===== src/rtl/pci_pkg.sv =====
// pci_pkg: shared command codes, address field widths and target FSM states
package pci_pkg;
    localparam logic [3:0] CMD_MEM_RD = 4'b0110;
    localparam logic [3:0] CMD_MEM_WR = 4'b0111;
    localparam int ADDR_W   = 2;
    localparam int WORD_LSB = 2;
    localparam int TAG_LSB  = WORD_LSB + ADDR_W;
    typedef enum logic [2:0] {IDLE, WR_DATA, RD_TURN, RD_DATA, STOP, BUS_WAIT} state_t;
endpackage


===== src/rtl/pci_target_decode.sv =====
// pci_target_decode: address-phase window hit and memory command check
module pci_target_decode
    import pci_pkg::*;
#(
    parameter logic [31:0] BAR_BASE = 32'h0000_1000
) (
    input  logic [31-TAG_LSB:0] ad_tag,
    input  logic [3:0]          cbe_n,
    output logic                hit,
    output logic                is_read,
    output logic                is_write
);
    assign hit      = ad_tag == BAR_BASE[31:TAG_LSB];
    assign is_read  = cbe_n == CMD_MEM_RD;
    assign is_write = cbe_n == CMD_MEM_WR;
endmodule


===== src/rtl/pci_target_ctrl.sv =====
// pci_target_ctrl: PCI target handshake FSM driving a small word-addressed store
module pci_target_ctrl
    import pci_pkg::*;
#(
    parameter logic [31:0] BAR_BASE = 32'h0000_1000,
    parameter int          DEPTH    = 4
) (
    input  logic              clk,
    input  logic              rst_n,
    input  logic              frame_n,
    input  logic              irdy_n,
    input  logic [3:0]        cbe_n,
    input  logic [31:0]       ad_in,
    output logic              devsel_n,
    output logic              trdy_n,
    output logic              stop_n,
    output logic              ad_oe,
    output logic [ADDR_W-1:0] mem_addr,
    output logic              mem_we,
    output logic              mem_re,
    output logic [3:0]        mem_be,
    output logic              busy
);
    state_t state, state_nx;
    logic [ADDR_W-1:0] addr_nx;
    logic single, single_nx, hit, is_read, is_write, last;

    pci_target_decode #(.BAR_BASE(BAR_BASE)) u_decode (
        .ad_tag   (ad_in[31:TAG_LSB]),
        .cbe_n    (cbe_n),
        .hit      (hit),
        .is_read  (is_read),
        .is_write (is_write)
    );

    assign last   = mem_addr == ADDR_W'(DEPTH - 1);
    assign mem_be = ~cbe_n;
    // strobes are suppressed while reset is held so no access slips out on the reset edge
    assign mem_we = rst_n && state == WR_DATA && !irdy_n;
    assign mem_re = rst_n && state == RD_DATA && !irdy_n;

    // next state, burst address advance and single-phase flag
    always_comb begin
        state_nx  = state;
        addr_nx   = mem_addr;
        single_nx = single;
        case (state)
            IDLE: if (!frame_n) begin
                addr_nx   = ad_in[TAG_LSB-1:WORD_LSB];
                single_nx = |ad_in[WORD_LSB-1:0];
                state_nx  = !hit ? BUS_WAIT : is_write ? WR_DATA : is_read ? RD_TURN : BUS_WAIT;
            end
            RD_TURN: state_nx = RD_DATA;
            WR_DATA, RD_DATA: if (!irdy_n) begin
                if (frame_n) state_nx = IDLE;
                else if (last || single) state_nx = STOP;
                else addr_nx = mem_addr + 1'b1;
            end
            STOP: if (frame_n) state_nx = IDLE;
            BUS_WAIT: if (frame_n && irdy_n) state_nx = IDLE;
            default: state_nx = IDLE;
        endcase
    end

    // state, address and registered PCI control outputs decoded from the next state
    always_ff @(posedge clk) begin
        if (!rst_n) begin
            state    <= IDLE;
            mem_addr <= '0;
            single   <= 1'b0;
            devsel_n <= 1'b1;
            trdy_n   <= 1'b1;
            stop_n   <= 1'b1;
            ad_oe    <= 1'b0;
            busy     <= 1'b0;
        end else begin
            state    <= state_nx;
            mem_addr <= addr_nx;
            single   <= single_nx;
            devsel_n <= !(state_nx inside {WR_DATA, RD_TURN, RD_DATA, STOP});
            trdy_n   <= !(state_nx inside {WR_DATA, RD_DATA});
            stop_n   <= state_nx != STOP;
            ad_oe    <= state_nx inside {RD_TURN, RD_DATA};
            busy     <= state_nx != IDLE;
        end
    end
endmodule


===== config.mk =====
export PLATFORM = ihp-sg13g2
export DESIGN_NAME = pci_target_ctrl
export DESIGN_NICKNAME = d
export VERILOG_FILES = /design/src/rtl/pci_pkg.sv /design/src/rtl/pci_target_decode.sv /design/src/rtl/pci_target_ctrl.sv
export SDC_FILE = /design/constraint.sdc
export NUM_CORES = 1
export LEC_CHECK = 0
export BUFFER_PORTS_ARGS = -buffer_cell sg13g2_buf_2
export CAP_MARGIN = 20
export CORE_AREA = 18 18 81 84
export CTS_CLUSTER_DIAMETER = 50
export DETAILED_ROUTE_END_ITERATION = 8
export DIE_AREA = 0 0 99 102
export HOLD_SLACK_MARGIN = 0.12
export PLACE_DENSITY_LB_ADDON = 0.1
export SYNTH_ARGS = -nofsm -noshare
export SYNTH_HDL_FRONTEND = slang
export SYNTH_SLANG_ARGS = --single-unit

===== constraint.sdc =====
create_clock -name clk -period 1.7 [get_ports clk]
set_input_delay 0.51 -clock clk [delete_from_list [all_inputs] [get_ports clk]]
set_output_delay 0.51 -clock clk [all_outputs]
set_load 0.05 [all_outputs]

===== ihp-sg13g2_excerpts/config.mk =====
# From ihp-sg13g2/config.mk (excerpt)
# The design's config.mk overrides what is set with ?=.
export DONT_USE_CELLS += \
sg13g2_lgcp_1 \
sg13g2_sighold \
sg13g2_slgcp_1 \
sg13g2_dfrbp_2
export IO_PLACER_V ?= Metal2
export IO_PLACER_H ?= Metal3
export CORE_MARGIN ?= 17.5
export PLACE_DENSITY ?= 0.65
export MIN_ROUTING_LAYER    ?= Metal2
export MAX_ROUTING_LAYER    ?= Metal5

===== ihp-sg13g2_excerpts/tech.lef =====
# From ihp-sg13g2/lef/sg13g2_tech.lef (excerpt)
LAYER Metal2
  TYPE ROUTING ;
  DIRECTION VERTICAL ;
  PITCH 0.48 ;
  WIDTH 0.20 ;
END Metal2
LAYER Metal3
  TYPE ROUTING ;
  DIRECTION HORIZONTAL ;
  PITCH 0.42 ;
  WIDTH 0.20 ;
END Metal3
LAYER Metal4
  TYPE ROUTING ;
  DIRECTION VERTICAL ;
  PITCH 0.48 ;
  WIDTH 0.20 ;
END Metal4
LAYER Metal5
  TYPE ROUTING ;
  DIRECTION HORIZONTAL ;
  PITCH 0.42 ;
  WIDTH 0.20 ;
END Metal5
# From ihp-sg13g2/lef/sg13g2_stdcell.lef (excerpt)
SITE CoreSite
  CLASS CORE ;
  SIZE 0.48 BY 3.78 ;
END CoreSite

===== ihp-sg13g2_excerpts/setRC.tcl =====
# From ihp-sg13g2/setRC.tcl (excerpt)
# Resistance in kohm and capacitance in pF, per um of wire. Final timing uses extracted values instead.
set_layer_rc -layer Metal2 -resistance 2.53519E-03 -capacitance 1.69121E-04
set_layer_rc -layer Metal3 -resistance 1.54329E-03 -capacitance 1.82832E-04
set_layer_rc -layer Metal4 -resistance 6.31424E-04 -capacitance 1.66454E-04
set_layer_rc -layer Metal5 -resistance 6.84051E-04 -capacitance 8.57431E-05
set_wire_rc -signal -resistance 2.07259E-03 -capacitance 1.73072E-04
set_wire_rc -clock -resistance 2.48603E-03 -capacitance 1.44812E-04

===== ihp-sg13g2_excerpts/cells.lib =====
/* Parts of the Liberty data used for synthesis and timing (excerpt, values as in the source).
   Cells: for some kinds of gate, the type with the most total area after synthesis. It also covers
   part of the worst setup path after layout. Delay tables are given for some arcs of that path, cut
   to the rows and columns near its slews and loads. Further tables are examples, with their first
   few index points only. Everything else is left out. */
/* ihp-sg13g2/lib/sg13g2_stdcell_typ_1p20V_25C.lib */
library (sg13g2_stdcell_typ_1p20V_25C) {
  delay_model : table_lookup;
  capacitive_load_unit (1,pf);
  leakage_power_unit : "1pW";
  time_unit : "1ns";
  voltage_unit : "1V";
  input_threshold_pct_fall : 50;
  input_threshold_pct_rise : 50;
  nom_temperature : 25;
  nom_voltage : 1.2;
  output_threshold_pct_fall : 50;
  output_threshold_pct_rise : 50;
  slew_lower_threshold_pct_fall : 20;
  slew_lower_threshold_pct_rise : 20;
  slew_upper_threshold_pct_fall : 80;
  slew_upper_threshold_pct_rise : 80;
  operating_conditions (sg13g2_stdcell_typ_1p20V_25C) {
    process : 1;
    temperature : 25;
    voltage : 1.2;
  }
  power_lut_template (POWER_7x7ds1) {
    variable_1 : input_transition_time;
    variable_2 : total_output_net_capacitance;
  }
  lu_table_template (TIMING_DELAY_7x7ds1) {
    variable_1 : input_net_transition;
    variable_2 : total_output_net_capacitance;
  }
  power_lut_template (passive_POWER_7x1ds1) {
    variable_1 : input_transition_time;
  }
  cell (sg13g2_a21oi_1) {
    area : 9.072;
    cell_leakage_power : 114.477;
    pin (Y) {
      direction : "output";
      function : "!((A1*A2)+B1)";
    }
    pin (A1) {
      direction : "input";
      capacitance : 0.00301392;
      rise_capacitance : 0.00298592;
      fall_capacitance : 0.00304192;
    }
    pin (A2) {
      direction : "input";
      capacitance : 0.00304949;
      rise_capacitance : 0.00309582;
      fall_capacitance : 0.00300316;
    }
    pin (B1) {
      direction : "input";
      capacitance : 0.00287829;
      rise_capacitance : 0.0029488;
      fall_capacitance : 0.00280779;
    }
  }
  cell (sg13g2_buf_2) {
    area : 9.072;
    pin (X) {
      direction : "output";
      function : "A";
      timing () {
        related_pin : "A";
        timing_sense : positive_unate;
        timing_type : combinational;
        cell_rise (TIMING_DELAY_7x7ds1) {
          index_1 ("0.0186, 0.0966, 0.174");
          index_2 ("0.001, 0.0468, 0.078, 0.1296");
          values ( \
            "0.0560683, 0.126202, 0.169967, 0.241918", \
            "0.0935084, 0.164723, 0.20844, 0.280341", \
            "0.117733, 0.190429, 0.234213, 0.306203" \
          );
        }
      }
    }
    pin (A) {
      direction : "input";
      capacitance : 0.00261926;
      rise_capacitance : 0.002663;
      fall_capacitance : 0.00257552;
    }
  }
  cell (sg13g2_dfrbpq_1) {
    area : 48.9888;
    cell_leakage_power : 510.516;
    pin (Q) {
      direction : "output";
      function : "IQ";
    }
    pin (CLK) {
      direction : "input";
      capacitance : 0.00276968;
      rise_capacitance : 0.00296935;
      fall_capacitance : 0.00253673;
      internal_power () {
        rise_power (passive_POWER_7x1ds1) {
          index_1 ("0.0186, 0.0966, 0.174");
          values ( \
            "0.0110468, 0.0106605, 0.0106869" \
          );
        }
      }
    }
    pin (D) {
      direction : "input";
      capacitance : 0.00141962;
      rise_capacitance : 0.00140953;
      fall_capacitance : 0.00142972;
    }
    pin (RESET_B) {
      direction : "input";
      capacitance : 0.00508666;
      rise_capacitance : 0.00509659;
      fall_capacitance : 0.00507838;
    }
    ff (IQ,IQN) {
      clear : "RESET_B'";
      clocked_on : "CLK";
      next_state : "D";
    }
  }
  cell (sg13g2_inv_2) {
    area : 7.2576;
    pin (Y) {
      direction : "output";
      function : "!(A)";
      timing () {
        related_pin : "A";
        timing_sense : negative_unate;
        timing_type : combinational;
        cell_fall (TIMING_DELAY_7x7ds1) {
          index_1 ("0.0186, 0.0966");
          index_2 ("0.001, 0.0468");
          values ( \
            "0.0173028, 0.0716669", \
            "0.0342181, 0.117249" \
          );
        }
      }
    }
    pin (A) {
      direction : "input";
      capacitance : 0.00567488;
      rise_capacitance : 0.0057764;
      fall_capacitance : 0.00557335;
    }
  }
  cell (sg13g2_nor4_1) {
    area : 10.8864;
    pin (Y) {
      direction : "output";
      function : "!(A+B+C+D)";
      timing () {
        related_pin : "C";
        timing_sense : negative_unate;
        timing_type : combinational;
        cell_rise (TIMING_DELAY_7x7ds1) {
          index_1 ("0.0186, 0.0966");
          index_2 ("0.001, 0.0234, 0.039");
          values ( \
            "0.0976314, 0.364548, 0.54786", \
            "0.121566, 0.390387, 0.574334" \
          );
        }
      }
    }
    pin (A) {
      direction : "input";
      capacitance : 0.00298675;
      rise_capacitance : 0.0029524;
      fall_capacitance : 0.00302109;
    }
    pin (B) {
      direction : "input";
      capacitance : 0.003003;
      rise_capacitance : 0.00299387;
      fall_capacitance : 0.00301212;
    }
    pin (C) {
      direction : "input";
      capacitance : 0.00297233;
      rise_capacitance : 0.00298617;
      fall_capacitance : 0.00295848;
    }
    pin (D) {
      direction : "input";
      capacitance : 0.00283259;
      rise_capacitance : 0.00292446;
      fall_capacitance : 0.00274073;
    }
  }
  cell (sg13g2_nor4_2) {
    area : 21.7728;
    cell_leakage_power : 199.535;
    pin (Y) {
      direction : "output";
      function : "!(A+B+C+D)";
      internal_power () {
        related_pin : "D";
        rise_power (POWER_7x7ds1) {
          index_1 ("0.0186, 0.0966, 0.174");
          index_2 ("0.001, 0.0468, 0.078");
          values ( \
            "0.00793779, 0.00863034, 0.00861349", \
            "0.00759328, 0.00811383, 0.00819956", \
            "0.00788024, 0.00796342, 0.00803997" \
          );
        }
      }
    }
    pin (A) {
      direction : "input";
      capacitance : 0.00575888;
      rise_capacitance : 0.00569235;
      fall_capacitance : 0.0058254;
    }
    pin (B) {
      direction : "input";
      capacitance : 0.00571716;
      rise_capacitance : 0.00569981;
      fall_capacitance : 0.0057345;
    }
    pin (C) {
      direction : "input";
      capacitance : 0.00567206;
      rise_capacitance : 0.00570015;
      fall_capacitance : 0.00564397;
    }
    pin (D) {
      direction : "input";
      capacitance : 0.00553397;
      rise_capacitance : 0.00571868;
      fall_capacitance : 0.00534926;
    }
  }
}

Cells and area after synthesis, for the excerpt's cell types
{ "synth_cell_usage": {"columns": ["cell", "n", "total_area_um2"], "rows": [
  ["dfrbpq_1", 10, 489.9],
  ["nor4_2", 3, 65.3],
  ["a21oi_1", 7, 63.5],
  ["nor4_1", 5, 54.4],
  ["buf_2", 1, 9.1],
  ["inv_2", 1, 7.3],
  ["other types (19)", 56, 524.2],
  ["all cells", 83, 1213.7]
]} }

Worst setup path after layout, arc by arc
With extracted wires. A load is pins plus wire; the timer also models wire resistance, so a delay can differ from the table's value at that load.
{ "layout_path_start": {"path_type": "input port to output port", "input_arrival_ns": 0.5100} }
{ "layout_arcs": {"columns": ["cell", "arc", "edges", "wire_delay_in_ns", "input_slew_ns", "load_cap_pF", "arc_delay_ns", "t_out_ns"], "rows": [
  ["buf_2", "A -> X", "rise -> rise", 0.0000, 0.0001, 0.0127, 0.0649, 0.5750],
  ["inv_2", "A -> Y", "rise -> fall", 0.0001, 0.0356, 0.0302, 0.0594, 0.6344],
  ["nor4_1", "C -> Y", "fall -> rise", 0.0003, 0.0543, 0.0036, 0.1403, 0.7750],
  ["buf_2", "A -> X", "rise -> rise", 0.0000, 0.1394, 0.0541, 0.1887, 0.9637]
]} }
{ "layout_capture": {"arrival_time_ns": 0.9645, "t_required_ns": 1.1900, "slack_ns": 0.2255} }

==> impl_metrics.json <==
{
  "cp_data_arrival_time_ns": 0.96,
  "timing.setup.tns_ns": 0,
  "crit_path_max_incr_delay_ns": 0.19,
  "viasPerCell": 5.01,
  "synth_flop_cell": "sg13g2_dfrbpq_1",
  "hold_viol_final": 0,
  "hp-start": "single",
  "endpoint_kind": "output pin",
  "floorplan.tapcells": 0,
  "timing.hold.worst.class": "reg2reg",
  "period_minus_slack_ns": 1.47,
  "post_drt_wl_per_cell_um": 22.4,
  "fin_cells": 149,
  "finish.net_count": 191,
  "clk_path_buf_depth": 2,
  "first_global_vias": 742,
  "wirelength_routed_um": 3330,
  "io-pin-count": 53,
  "fin_worst_skew_ns": 0.00918,
  "power_leakage_nw": 144,
  "grt_max_degree": 9,
  "synth.cells.most_frequent": "sg13g2_dfrbpq_1, sg13g2_a21oi_1, sg13g2_inv_1",
  "worst_slew_pin_tran_ns": 0.276,
  "synth-compound-area-share_pct": 16.7,
  "clkTransAtPathRegs_ns": 0.07,
  "post-place-ws_ns": 0.0582,
  "yosys.cell_count.top_type": "sg13g2_dfrbpq_1",
  "worst_r2r_startpoint": "state[1]",
  "grt_pass1_wl_um": 4870,
  "synth-seq-area-share_pct": 40.4,
  "combinational_family_with_the_most_area_after_synthesis": "simple AND/OR/NAND/NOR gates",
  "grt_antenna_before_repair": 0,
  "htree_num_levels": 1,
  "cts.repair.resized": 0,
  "max-vdd-ir-drop_uv": 2170,
  "synth_top_cell_area_share_pct": 40.4,
  "finalInstanceArea_um2": 1790,
  "ys_types": 25,
  "slew_margin_rel_pct": 89.0,
  "placed_cell_area_um2": 1760,
  "mappedNetlistArea_um2": 1210,
  "critPathKind": "in2out",
  "timing.critical_path.slowest_stage_cell": "sg13g2_buf_2",
  "port_buffers": 52,
  "yosys-mux-area-fraction_pct": 0,
  "grtUsageTotal_pct": 4.60,
  "total_clock_buffers_created_by_cts": 3,
  "setup.worst_path.start": "rst_n",
  "hold_buffers": 0,
  "synth_cells": 83,
  "startpoint_type": "primary input",
  "fanout_violations": 0,
  "dpl.cell_count": 146,
  "cts-root-buf": "sg13g2_buf_2",
  "detail_route.iter0.violations": 63,
  "fp.dieArea_um2": 10100,
  "place_hpwl_um": 2950,
  "setup_slack_ns": 0.226,
  "die_y_um": 102,
  "postCtsSetupRepairBufs": 0,
  "die_outline_width_um": 99,
  "overflow": 0,
  "final_layout_size_suffix_gt1_share_pct": 40.9,
  "yosys-top-cells-area": "sg13g2_dfrbpq_1, sg13g2_nor4_2, sg13g2_a21oi_1",
  "synth-simple-area-share_pct": 36.6,
  "drt_pre_antenna_iters": 4,
  "critical_path_required_ns": 1.19,
  "post_synth_xor_area_fraction_pct": 1.20,
  "p_per_area_nw_per_um2": 346,
  "synth_warnings": 1,
  "final_estimated_routing_congestion_in_global_placement": 0.471,
  "total_power_mw": 0.619,
  "fin_crit_sh_pct": 86.7,
  "route.vias.total": 746,
  "drv_slew": 0,
  "area_growth_syn_to_layout_pct": 47.5,
  "setup_repair_after_global_routing_missed_its_margin": "no",
  "critPathMaxFanout": 6,
  "fillCellCount": 267,
  "achievable-frequency_mhz": 678,
  "yosys.area.top_type": "sg13g2_dfrbpq_1",
  "final_core_utilization_pct": 44.7,
  "tritoncts_clock_tree": "built",
  "mean_post_synth_cell_area_um2": 14.6,
  "antennaDiodeCount": 0,
  "report.final.setup_viol": 0,
  "multi_input_area_um2": 662,
  "clkSinkCount": 10,
  "ff_latch_area_um2": 490,
  "critical_path.cell_chain": "buf_2 > inv_2 > nor4_1 > buf_2",
  "clock_insertion_delay_at_the_later_pin_of_the_skew_report_ns": 0.16,
  "maxCapViolCount": 0,
  "drc": 0,
  "initial_utilization_pct": 30.3,
  "ys_seq_elements": 10,
  "timing.hold.ws_ns": 0.312,
  "antenna_left": 0,
  "cell_row_count": 17,
  "critical-path-top-cell-by-count": "sg13g2_buf_2",
  "outcome": "finished, final reports clean",
  "floorplan.core_area_um2": 4010
}
-- sequential cells by signal (all words and copies together), names as in the netlist --
register and cells:
busy 1, devsel_n 1, mem_addr 2, single 1, state 3, stop_n 1, trdy_n 1
-- cells by family after synthesis --
kind of cell	after synthesis
DFF	10
other	1
buffers and inverters	9
and+or+nand+nor	42
AOI/OAI and AO/OA	20
xor gates and xnor gates	1
-- final timing paths --
kind,slack (ns),end,cells past startpoint
min reg2reg,0.31,single,2
max,0.23,mem_re,4
min,0.31,single,2
max reg2reg,0.51,busy,6
-- cell usage in the layout, fill, tap and decap left out, types with 5 or more instances in the layout --
cell / synthesis / layout
sg13g2_nor4_1: 5 / 5
sg13g2_dfrbpq_1: 10 / 10
sg13g2_o21ai_1: 6 / 6
sg13g2_a21oi_1: 7 / 7
sg13g2_nor2_1: 5 / 5
sg13g2_nor2b_1: 5 / 5
sg13g2_tiehi: 1 / 10
sg13g2_nand2b_1: 6 / 6
sg13g2_buf_2: 1 / 55
sg13g2_inv_1: 7 / 7
-- area by class of cell --
type / count / share of cell area, %
Inverter: 8 / 2.53
Multi-Input combinational cell: 63 / 37.0
Tie cell: 10 / 4.05
Timing Repair Buffer: 55 / 27.6
Clock buffer: 3 / 1.52
Sequential cell: 10 / 27.4
-- critical path: cells and delay by family --
family | cells | cell delay, ns
and+or+nand+nor | 1 | 0.14
buffers and inverters | 3 | 0.31
-- report_power, final --
group	switching (mW)	internal, mW
registers	0.00914	0.344
logic	0.104	0.0745
clock network	0.0517	0.0352
-- layer usage --
metal | GRT usage [%] | up-vias | wire length, um
Metal1 | - | 430 | -
Metal2 | 13.5 | 308 | 2260
Metal3 | 5.69 | 8 | 997
Metal4 | 0 | 0 | 75
Metal5 | 0 | - | 0
Note: power is estimated with default switching activity, not from simulation.
